$ cat config.mk
export PLATFORM = ihp-sg13g2
export DESIGN_NAME = dmem_arbiter
export DESIGN_NICKNAME = d
export VERILOG_FILES = /design/src/rtl/dmem_pkg.sv /design/src/rtl/dmem_rr_pick.sv /design/src/rtl/dmem_arbiter.sv
export SDC_FILE = /design/constraint.sdc
export NUM_CORES = 1
export LEC_CHECK = 0
export ABC_AREA = 1
export BUFFER_PORTS_ARGS = -buffer_cell sg13g2_buf_2
export CAP_MARGIN = 5
export CORE_MARGIN = 18
export CORE_UTILIZATION = 50
export DETAILED_ROUTE_END_ITERATION = 8
export PLACE_DENSITY = 0.83
export SYNTH_ARGS = -nofsm -noshare
export SYNTH_HDL_FRONTEND = slang
export SYNTH_HIERARCHICAL = 1
export SYNTH_SLANG_ARGS = --single-unit
export TNS_END_PERCENT = 30
$ cat constraint.sdc
create_clock -name clk -period 1.12 [get_ports clk]
set_input_delay 0.224 -clock clk [delete_from_list [all_inputs] [get_ports clk]]
set_output_delay 0.224 -clock clk [all_outputs]
set_load 0.01 [all_outputs]
$ cat src/rtl/dmem_pkg.sv
// dmem_pkg: shared state encoding, defaults and request record for the data-memory arbiter.
package dmem_pkg;
   typedef enum logic [1:0] {
      IDLE  = 2'd0,
      ISSUE = 2'd1,
      RESP  = 2'd2
   } state_t;
   localparam int DMEM_DEPTH = 10;
   localparam int DMEM_LAT = 1;
   typedef struct packed {
      logic        write;
      logic [31:0] addr;
      logic [31:0] wdata;
   } dmem_req_t;
endpackage

$ cat src/rtl/dmem_rr_pick.sv
// dmem_rr_pick: winner select for two requesters; round-robin when DMEM_ARB_RR_EN is defined,
// fixed priority to requester 0 otherwise.
module dmem_rr_pick (
   input  logic       clk,
   input  logic       reset,
   input  logic [1:0] valid,
   input  logic       grant,
   output logic       win
);
`ifdef DMEM_ARB_RR_EN
   logic ptr;
   always_ff @(posedge clk or negedge reset)
      if (!reset) ptr <= 1'b0;
      else if (grant) ptr <= ~win;
   assign win = &valid ? ptr : valid[1];
`else
   logic unused;
   assign unused = ^{clk, reset, grant};
   assign win = ~valid[0];
`endif
endmodule

$ cat src/rtl/dmem_arbiter.sv
// dmem_arbiter: two-requester arbiter and fixed-latency access sequencer for the single-port
// data memory. Arbitration policy is selected by DMEM_ARB_RR_EN.
module dmem_arbiter
   import dmem_pkg::*;
#(
   parameter int DEPTH   = DMEM_DEPTH,
   parameter int MEM_LAT = DMEM_LAT
) (
   input  logic        clk,
   input  logic        reset,
   input  logic [1:0]  req_valid,
   input  logic [1:0]  req_write,
   input  logic [63:0] req_addr,
   input  logic [63:0] req_wdata,
   output logic [1:0]  req_ready,
   output logic [1:0]  rsp_valid,
   output logic [31:0] rsp_rdata,
   output logic        rsp_err,
   output logic [31:0] Mem_address,
   output logic        Mem_read,
   output logic        Mem_write,
   output logic [31:0] Write_data,
   input  logic [31:0] Read_Data
);
   state_t      state, nxt;
   dmem_req_t   cand, lat;
   logic        win, grant, bad, owner, err, issue, resp;
   logic [3:0]  cnt;
   logic [31:0] rdata;

   dmem_rr_pick u_pick (
      .clk(clk),
      .reset(reset),
      .valid(req_valid),
      .grant(grant),
      .win(win)
   );

   assign cand = win ? dmem_req_t'{req_write[1], req_addr[63:32], req_wdata[63:32]}
                     : dmem_req_t'{req_write[0], req_addr[31:0], req_wdata[31:0]};
   assign bad = cand.addr >= 32'(DEPTH);
   // gated by reset so no request is acknowledged while the latch is held clear
   assign grant = reset && state == IDLE && |req_valid;
   assign req_ready = grant ? (win ? 2'b10 : 2'b01) : 2'b00;

   always_ff @(posedge clk or negedge reset)
      if (!reset) state <= IDLE;
      else state <= nxt;

   always_comb begin
      nxt = state;
      case (state)
         IDLE:    nxt = grant ? (bad ? RESP : ISSUE) : IDLE;
         ISSUE:   nxt = cnt == 4'd0 ? RESP : ISSUE;
         RESP:    nxt = IDLE;
         default: nxt = IDLE;
      endcase
   end

   always_ff @(posedge clk or negedge reset)
      if (!reset) begin
         lat   <= '0;
         owner <= 1'b0;
         err   <= 1'b0;
         cnt   <= 4'd0;
         rdata <= '0;
      end else if (grant) begin
         lat   <= cand;
         owner <= win;
         err   <= bad;
         cnt   <= 4'(MEM_LAT - 1);
         rdata <= '0;
      end else if (issue) begin
         cnt <= cnt == 4'd0 ? 4'd0 : cnt - 4'd1;
         if (cnt == 4'd0 && !lat.write) rdata <= Read_Data;
      end

   assign issue       = state == ISSUE;
   assign resp        = state == RESP;
   assign Mem_address = issue ? lat.addr : '0;
   assign Write_data  = issue ? lat.wdata : '0;
   assign Mem_read    = issue & ~lat.write;
   assign Mem_write   = issue & lat.write;
   assign rsp_valid   = resp ? (owner ? 2'b10 : 2'b01) : 2'b00;
   assign rsp_rdata   = resp ? rdata : '0;
   assign rsp_err     = resp & err;
endmodule

==> results of run 1 <==
==> report_power, final <==
part / total (mW) / internal (mW) / switching [mW]
combinational: 1.36 / 0.795 / 0.568
clock: 3.24 / 2.15 / 1.09
sequential: 5.81 / 5.65 / 0.162
==> through the flow <==
stage | util, % | worst slack (ns) | area (um^2)
2_1_floorplan | - | 0.104 | 10300
3_3_place_gp | 68.2 | -0.157 | 13600
3_5_place_dp | 68.2 | -0.185 | 13600
4_1_cts | 73.3 | -0.133 | 14700
5_1_grt | 74.9 | -0.194 | 15000
6_report | 74.9 | -0.123 | 15000
==> worst min-delay path, cell delays in order <==
cell	delay, ns
buf_2	0.06
inv_1	0.03
o21ai_1	0.05
==> sequential cells by signal (all words and copies together) (netlist names) <==
name,cells
cnt,4
err,1
lat,65
owner,1
rdata,32
state,2
==> cells by family after synthesis <==
kind of cell / Yosys count
xor gates and xnor gates: 1
buffers and inverters: 129
AOI/OAI and AO/OA: 81
DFF: 105
and+or+nand+nor: 426
==> worst max path at each step <==
stage	cells after the start	startpoint	endpoint	slack, ns
3_3_place_gp	12	req_valid[0]	err$_DFFE_PN0P_	-0.16
6_report	7	state[0]$_DFF_PN0_	Mem_address[22]	-0.12
5_1_grt	7	state[0]$_DFF_PN0_	Write_data[12]	-0.19
2_1_floorplan	12	req_valid[0]	err$_DFFE_PN0P_	0.10
4_1_cts	7	state[0]$_DFF_PN0_	Write_data[3]	-0.13
3_5_place_dp	12	req_valid[0]	err$_DFFE_PN0P_	-0.18
==> area by class of cell <==
type | count | share of cell area (%)
Clock buffer | 17 | 5.00
Clock inverter | 7 | 0.254
Inverter | 86 | 3.30
Multi-Input combinational cell | 508 | 28.9
Sequential cell | 105 | 34.3
Timing Repair Buffer | 414 | 28.2
==> what timing repair did <==
action                     CTS  global route
resized for setup           45            59
setup endpoints to repair  103           146
setup buffers                5             4
pin swaps                    3             6
hold buffers                 0             0
==> cells in the final DEF (no fill, tap or decap) <==
cell type and instances:
a21oi_1 4, a22oi_1 6, and2_1 1, buf_1 79, buf_16 17, buf_2 290, buf_4 6, buf_8 39
dfrbpq_1 103, dfrbpq_2 2, inv_1 88, inv_2 2, inv_4 2, inv_8 1, nand2_1 246, nand2_2 6
nand2b_1 23, nand3_1 30, nor2_1 15, nor2_2 6, nor2b_1 56, nor2b_2 42, nor3_1 1, o21ai_1 71
xnor2_1 1
==> metal layers <==
layer	vias to the layer above	wire (um)	global-route usage, %
Metal1	3125	-	-
Metal2	2639	15100	28.7
Metal3	140	11500	16.7
Metal4	0	977	0.308
Metal5	-	0	0
==> metrics.md, run 1 <==
| Metric | Value |
|---|---|
| Worst clock skew | 0.00584 ns |
| DRC viols | 0 |
| Unrepaired setup endpoints after global routing | true |
| Antenna violations before repair | 0 |
| Seq cells post-synth | 105 |
| Static Leak | 442 nW |
| Die Span Y | 180 um |
| Startpoint Class | register |
| Hpwl dp | 22300 um |
| Post-synthesis mux area share | 0% |
| GP Congestion | 0.597 |
| Max Cap Viol | 0 |
| Area delta synth->final | 45.1% |
| Vias per cell | 5.19 |
| Crit. End Element | primary output |
| Crit path largest cell delay | 0.19 ns |
| Vias | 5904 |
| Die area | 32300 um^2 |
| Synth Instances | 742 |
| Worst-path cell with the longest stage delay | dfrbpq_2 |
| Top post-synthesis cells by count | nand2_1 (250), dfrbpq_1 (105), nor2b_1 (98) |
| Drt first pass iters | 4 |
| Multi-input logic area | 4330 um^2 |
| Primary FF master, synth | dfrbpq_1 |
| Synth area leaders | dfrbpq_1 (50%), nand2_1 (18%), nor2b_1 (8.6%), o21ai_1 (6.2%), inv_1 (4.3%) |
| Register area share after synthesis | 49.8% |
| Placed cell count | 1104 |
| Post-synthesis compound-gate area fraction | 7.22% |
| Max-fanout violation count | 1 |
| Min setup slack post-route | -0.123 ns |
| H-tree Lvls | 4 |
| Failing checks | max-fanout violations, negative setup slack |
| Sequential Area | 5150 um^2 |
| Count of antenna-violating nets left after detailed routing | 0 |
| Initial Util | 51.6% |
| Fill cells | 894 |
| Tmin final | 1.24 ns |
| Final setup vio count | 99 |
| IO Count | 269 |
| CTS Buffer Depth | 2 |
| # Taps | 0 |
| Total Routing Usage GR | 11.1% |
| Worst hold path class | in -> reg |
| Reg2Reg Depth | 8 |
| Core region area | 20000 um^2 |
| Crit-path cells | inv_4, nor2_2, inv_4, buf_8, buf_8, nor2b_1, buf_2 |
| First-pass GRT wire length | 40500 um |
| R2r setup slk | -0.04 ns |
| CTS tree | done |
| Port Buf Inserts | 268 |
| Worst-path fanout max | 8 |
| Final nets | 1298 |
| Grt ovf | 0 |
| YS warnings | 4 |
| Worst flop-to-flop path startpoint | state[1]$_DFF_PN0_ |
| Syn Area/Cell | 13.9 um^2 |
| Skew-Pair Late Insertion Delay | 0.29 ns |
| Post-synthesis simple-gate area fraction | 32.9% |
| Cts bufs inserted | 17 |
| Max-slew violation count | 0 |
| Rows | 37 |
| Fmax achieved | 0.805 GHz |
| Final worst hold slack | 0.100 ns |
| Hold path depth | 3 |
| XOR/XNOR share of the synthesized area | 0.141% |
| Buffers and inverters on the worst path | 5 |
| Die Wd | 180 um |
| Clk slew on worst S/H paths | 0.03 ns |
| Slew margin rel. | 90.3% |
| Yosys top cell area share | 49.8% |
| Clk sinks | 105 |
| Final period util | 111% |
| Number of global-route vias before repair | 6046 |
| Avg WL per Cell | 24.3 um |
| Worst IR Drop VDD | 14.6 mV |
| Worst reg2reg endpoint | lat[51]$_DFFE_PN0P_ |
| Leading area contributor after synthesis | dfrbpq_1 |
| Total Wirelength | 27600 um |
| Hold endpoint | rdata[15]$_DFFE_PN0P_ |
| First DRT Iteration DRCs | 271 |
| Mapped Area | 10300 um^2 |
| Post-Syn Nets | 908 |
| Final Hold Viols | 0 |
| Largest net degree at the start of global routing | 17 |
| Share of cells above drive strength 1 | 36.3% |
| Worst Max-Slew Pin Slew | 0.242 ns |
| Layout Cells excl Fill | 1137 |
| Data required time of the worst path | 0.90 ns |
| Largest family of logic cells by synthesized area | simple AND/OR/NAND/NOR gates |
| Ant diodes | 0 |
| Power, Total | 10.4 mW |
| P per Cell Area | 695 nW/um^2 |
| Synth cell types | 21 |
| CP delay by family, top | buffers and inverters |
| Outcome | finished with violations |
| Most frequent cell after synthesis | nand2_1 |
| CTS root buf | buf_8 |
| Start point of the worst hold path | Read_Data[15] |
| WP data arrival | 1.02 ns |
| CP Class | reg -> out |
| Sum Neg Setup Slack | -5.92 ns |
No activity file was read; power rests on OpenSTA's default activity.
==> run 2: changes to the inputs <==
clock period = 1.31 ns   (was 1.12 ns; I/O delays follow)
==> metrics.md, run 2 (synthesis gave the netlist of run 1 again) <==
| Metric | Value |
|---|---|
| Placed cell count | 1095 (-0.82%) |
| CTS tree | done |
| Avg WL per Cell | 23.4 um (-3.5%) |
| Final Hold Viols | 0 (unchanged) |
| CP Class | reg -> out |
| Final setup vio count | 32 (-68%) |
| Final worst hold slack | 0.146 ns (+0.0457 ns) |
| Sw power | 1.51 mW (-17%) |
| Worst-path fanout max | 7 (-1) |
| Largest net degree at the start of global routing | 17 (unchanged) |
| Layout Cells excl Fill | 1127 (-0.88%) |
| Count of antenna-violating nets left after detailed routing | 0 (unchanged) |
| Initial Util | 51.6% (unchanged) |
| Metal4 wire length | 664 um (-32%) |
| Sum Neg Setup Slack | -0.450 ns (+5.47 ns) |
| Skew-Pair Late Insertion Delay | 0.29 ns (about the same) |
| Crit. End Element | primary output |
| Rows | 37 (unchanged) |
| GP Congestion | 0.599 (+0.23%) |
| Highest metal used | Metal5 |
| Grt ovf | 0 (unchanged) |
| Tmin final | 1.37 ns |
| Commonest non-fill, non-tap cell in the layout | buf_2 |
| Post-layout util | 72.5% (-2.4 points) |
| CTS root buf | buf_8 |
| Vias per cell | 5.11 (-1.5%) |
| Post-Layout Inst Area | 14500 um^2 (-3.2%) |
| Total Wirelength | 26400 um (-4.4%) |
| Port Buf Inserts | 268 (unchanged) |
| Max reg flops | 65 (unchanged) |
| Largest Register | lat |
| Fmax achieved | 0.731 GHz |
| Part of the power in combinational logic | 11.7% (-1.4 points) |
| Antenna violations before repair | 0 (unchanged) |
| Worst Max-Slew Pin Slew | 0.229 ns (-0.0135 ns) |
| Clk slew on worst S/H paths | 0.03 ns (about the same) |
| Worst hold path class | in -> reg |
| Ant diodes | 0 (unchanged) |
| Core region area | 20000 um^2 (unchanged) |
| Die area | 32300 um^2 (unchanged) |
| CTS Buffer Depth | 2 (unchanged) |
| Slew margin rel. | 90.9% (+0.54 points) |
| Static Leak | 455 nW (+2.8%) |
| Max-fanout violation count | 1 (unchanged) |
| Biggest regs | lat (65), rdata (32), cnt (4) |
| Max-slew violation count | 0 (unchanged) |
| Final nets | 1288 (-0.77%) |
| Max Cap Viol | 0 (unchanged) |
| Wl on Metal2 | 14300 um (-5.4%) |
| DRC viols | 0 (unchanged) |
| Fill cells | 957 (+7.0%) |
| Failing checks | max-fanout violations, negative setup slack |
| CTS Hold Bufs | 0 (unchanged) |
| Total Routing Usage GR | 10.7% (-0.43 points) |
| Number of global-route vias before repair | 5829 (-3.6%) |
| Outcome | finished with violations |
| Clk network pwr share | 31.5% (+0.4 points) |
| Data required time of the worst path | 1.05 ns (+0.15 ns) |
| Clk sinks | 105 (unchanged) |
| WL Metal3 | 11400 um (-0.76%) |
| Power Internal | 7.25 mW (-16%) |
| Startpoint Class | register |
| Share of cells above drive strength 1 | 32.3% (-4.0 points) |
| First-pass GRT wire length | 39100 um (-3.6%) |
| Seq pwr share | 56.7% (+0.9 points) |
| Sw Share | 17.2% (-0.25 points) |
| # Taps | 0 (unchanged) |
| WP data arrival | 1.11 ns (+0.09 ns) |
| H-tree Lvls | 4 (unchanged) |
| Worst IR Drop VDD | 17.2 mV (+18%) |
| DP Worst Slack | -0.0573 ns (+0.127 ns) |
| Area delta synth->final | 40.5% |
| Unrepaired setup endpoints after global routing | true |
| Final period util | 104% |
| Min setup slack post-route | -0.0578 ns (+0.0648 ns) |
| First DRT Iteration DRCs | 286 (+5.5%) |
| Placed cell areas | 13300 um^2 (-2.8%) |
| Power, Total | 8.75 mW (-16%) |
| IO Count | 269 (unchanged) |
| Vias | 5762 (-2.4%) |
| Most frequent cells in the layout | buf_2 (292), nand2_1 (250), dfrbpq_1 (104), buf_1 (93), inv_1 (88) |
| Drt first pass iters | 4 (unchanged) |
| Cts bufs inserted | 17 (unchanged) |
| P per Cell Area | 603 nW/um^2 (-13%) |
| Hpwl dp | 21600 um (-2.9%) |
| Die Wd | 180 um (unchanged) |
| Worst clock skew | 0.00422 ns (-0.00163 ns) |
| Die Span Y | 180 um (unchanged) |
## run 2: cell types whose count changed in the layout (fill, tap and decap cells not counted), sizes merged
cell | previous run | this run
buf | 431 | 421
## run 2: final timing paths
kind	slack (ns)	from	depth (start not counted)	end
worst max-delay path	-0.06	state[0]$_DFF_PN0_	9	Mem_address[29]
worst min-delay path	0.15	Read_Data[14]	3	rdata[14]$_DFFE_PN0P_
worst max register to register	0.08	state[0]$_DFF_PN0_	12	rdata[2]$_DFFE_PN0P_
worst min register to register	0.29	rdata[14]$_DFFE_PN0P_	2	rdata[14]$_DFFE_PN0P_
max in group asynchronous	0.34	reset	4	lat[13]$_DFFE_PN0P_
min in group asynchronous	0.44	reset	2	rdata[4]$_DFFE_PN0P_
## run 2: metal layers
layer	vias to the layer above	GRT usage [%]
Metal5	-	0
Metal2	2538	27.0
Metal1	3101	-
Metal3	121	16.7
Metal4	2	0
## run 2: what timing repair did
action	CTS	global route
gates resized for setup	42	30
pin swaps	3	2
setup buffers	9	2
setup endpoints to repair	70	144
endpoints found under the hold margin	0	0
## run 2: worst max-delay path, cell delays in order (launching register included)
cell and delay, ns:
dfrbpq_1 0.18, inv_2 0.04, nor2_2 0.10, inv_4 0.06
buf_16 0.08, buf_16 0.07, buf_16 0.07, buf_8 0.07
nor2b_1 0.05, buf_2 0.10
## run 2: power by group through the flow
stage	Clock [mW]	Combinational, mW	Sequential, mW
2_1_floorplan	0	0.623	4.95
3_3_place_gp	0	0.954	4.99
3_5_place_dp	0	0.976	5.00
4_1_cts	2.79	0.998	4.96
5_1_grt	2.91	1.13	5.00
6_report	2.76	1.03	4.97
## run 2: layout make-up
type / instances / area (um^2) / share of cell area, %
multi-input combinational: 508 / 4240 / 29.2
clock buffer: 17 / 749 / 5.17
timing repair buffer: 404 / 3840 / 26.5
sequential: 105 / 5150 / 35.5
clock inverter: 7 / 38.1 / 0.263
inverter: 86 / 492 / 3.39
==> run 3: changes to the inputs <==
CORE_MARGIN = 22   (was 18)
==> metrics.md, run 3 (synthesis gave the netlist of run 1 again) <==
| Metric | Value |
|---|---|
| Post-layout util | 73.0% (+0.48 points) |
| Clk sinks | 105 (unchanged) |
| Fmax achieved | 0.724 GHz (-0.94%) |
| Most frequent cells in the layout | buf_2 (292), nand2_1 (250), dfrbpq_1 (105), buf_1 (96), inv_1 (88) |
| Worst IR Drop VDD | 14.0 mV (-19%) |
| Max Cap Viol | 0 (unchanged) |
| First DRT Iteration DRCs | 360 (+26%) |
| Grt ovf | 0 (unchanged) |
| Ant diodes | 0 (unchanged) |
| Clk slew on worst S/H paths | 0.03 ns (about the same) |
| Crit. End Element | primary output |
| Final worst hold slack | 0.143 ns (-0.00292 ns) |
| GP Congestion | 0.624 (+4.2%) |
| CTS Buffer Depth | 2 (unchanged) |
| Outcome | finished with violations |
| Share of cells above drive strength 1 | 33.4% (+1.1 points) |
| Hpwl dp | 23100 um (+7.0%) |
| Crit-path cells | nor2_2, buf_1, inv_2, buf_16, buf_2, nor2b_1, buf_2 |
| Vias | 5798 (+0.62%) |
| Tmin final | 1.38 ns (+0.0129 ns) |
| IO Count | 269 (unchanged) |
| Worst Max-Slew Pin Slew | 0.231 ns (+0.00220 ns) |
| Biggest regs | lat (65), rdata (32), cnt (4) |
| Final Hold Viols | 0 (unchanged) |
| Number of global-route vias before repair | 6131 (+5.2%) |
| Final period util | 105% (+0.99 points) |
| Drt first pass iters | 4 (unchanged) |
| Slew margin rel. | 90.8% (about the same) |
| Min setup slack post-route | -0.0707 ns (-0.0129 ns) |
| Skew-Pair Late Insertion Delay | 0.29 ns (about the same) |
| CP Class | reg -> out |
| Initial Util | 51.5% (-0.17 points) |
| Rows | 37 (unchanged) |
| Crit path largest cell delay | 0.21 ns (+0.03 ns) |
| Worst clock skew | 0.00524 ns (+0.00102 ns) |
| Avg WL per Cell | 24.6 um (+4.9%) |
| Die Span Y | 188 um (+4.5%) |
| Vias per cell | 5.12 (+0.18%) |
| Max reg flops | 65 (unchanged) |
| Data required time of the worst path | 1.05 ns (about the same) |
| DRC viols | 0 (unchanged) |
| Fill cells | 960 (+0.31%) |
| Final setup vio count | 48 (+50%) |
| Worst-path fanout max | 8 (+1) |
| H-tree Lvls | 4 (unchanged) |
| Count of antenna-violating nets left after detailed routing | 0 (unchanged) |
| CTS root buf | buf_8 |
| # Taps | 0 (unchanged) |
| Largest net degree at the start of global routing | 17 (unchanged) |
| Max-fanout violation count | 1 (unchanged) |
| CP most frequent cell | buf_2 |
| Unrepaired setup endpoints after global routing | true |
| Failing checks | max-fanout violations, negative setup slack |
| Worst hold path class | in -> reg |
| Area delta synth->final | 41.9% |
| Antenna violations before repair | 0 (unchanged) |
| Static Leak | 452 nW (-0.58%) |
| Cts bufs inserted | 17 (unchanged) |
| Final nets | 1293 (+0.39%) |
| Total Wirelength | 27800 um (+5.4%) |
| P per Cell Area | 602 nW/um^2 (-0.16%) |
| Die Wd | 188 um (+4.5%) |
| Max-slew violation count | 0 (unchanged) |
| WP data arrival | 1.12 ns (about the same) |
| Worst-path cell with the longest stage delay | dfrbpq_1 |
| Die area | 35200 um^2 (+9.1%) |
| First-pass GRT wire length | 42300 um (+8.4%) |
| Core region area | 20100 um^2 (+0.34%) |
| Startpoint Class | register |
| CTS Hold Bufs | 0 (unchanged) |
| Port Buf Inserts | 268 (unchanged) |
| Largest Register | lat |
| Commonest non-fill, non-tap cell in the layout | buf_2 |
| Total Routing Usage GR | 10.5% (-0.17 points) |
| CTS tree | done |
==> run 3: cell types whose count changed in the layout (fill, tap and decap cells not counted), sizes merged <==
cell / previous run / this run
buf: 421 / 426
==> run 3: timing repair <==
item                                   4_1_cts  5_1_grt
pin swaps                                    1        1
setup endpoints to repair                   82      101
gates resized for setup                     27       47
setup buffers                               17        2
endpoints found under the hold margin        0        0
==> run 3: layout make-up <==
class	count	area, um^2	share of cell area, %
clock buffers	17	749	5.11
clock inverters	7	38.1	0.260
inverters	86	488	3.33
multi-input cells	508	4290	29.2
flip-flops and latches	105	5140	35.1
repair buffers	409	3950	26.9
==> run 3: worst paths after layout <==
kind                       depth (start not counted)               endpoint  slack (ns)                   from
setup / recovery                                   7        Mem_address[19]       -0.07     state[1]$_DFF_PN0_
hold / removal                                     3  rdata[31]$_DFFE_PN0P_        0.14          Read_Data[31]
setup reg to reg                                  14     state[0]$_DFF_PN0_        0.04     state[1]$_DFF_PN0_
hold reg to reg                                    2  rdata[25]$_DFFE_PN0P_        0.29  rdata[25]$_DFFE_PN0P_
max in group asynchronous                          5  rdata[13]$_DFFE_PN0P_        0.31                  reset
min in group asynchronous                          2    lat[58]$_DFFE_PN0P_        0.32                  reset
==> run 3: routing by layer <==
metal	track usage [%]	vias to the layer above	routed length, um
Metal4	0	2	790
Metal5	0	-	1
Metal1	-	3119	-
Metal2	26.7	2565	14700
Metal3	16.4	112	12300
==> run 3: stage by stage <==
step                worst slack, ns  instance area, um^2  cells  TNS (ns)  total power [mW]
finish                      -0.0707                14700   1132     -2.00              8.83
global placement             0.0155                13300   1093         0              5.97
global route                 -0.132                14700   1132     -7.29              9.09
CTS                         -0.0181                14400   1134    -0.187              8.81
floorplan                     0.226                10300    742         0              5.58
detailed placement          -0.0112                13300   1093   -0.0219              6.00
==> run 3: report_power, final <==
part           internal (mW)  switching, mW
logic                  0.606          0.464
registers               4.83          0.140
clock network           1.84          0.945
total                   7.28           1.55
==> run 3: worst max-delay path, delay by kind of cell, from the launching register on <==
family / cells / cell delay [ns]
DFF: 1 / 0.21
buffers and inverters: 5 / 0.46
and+or+nand+nor: 2 / 0.15
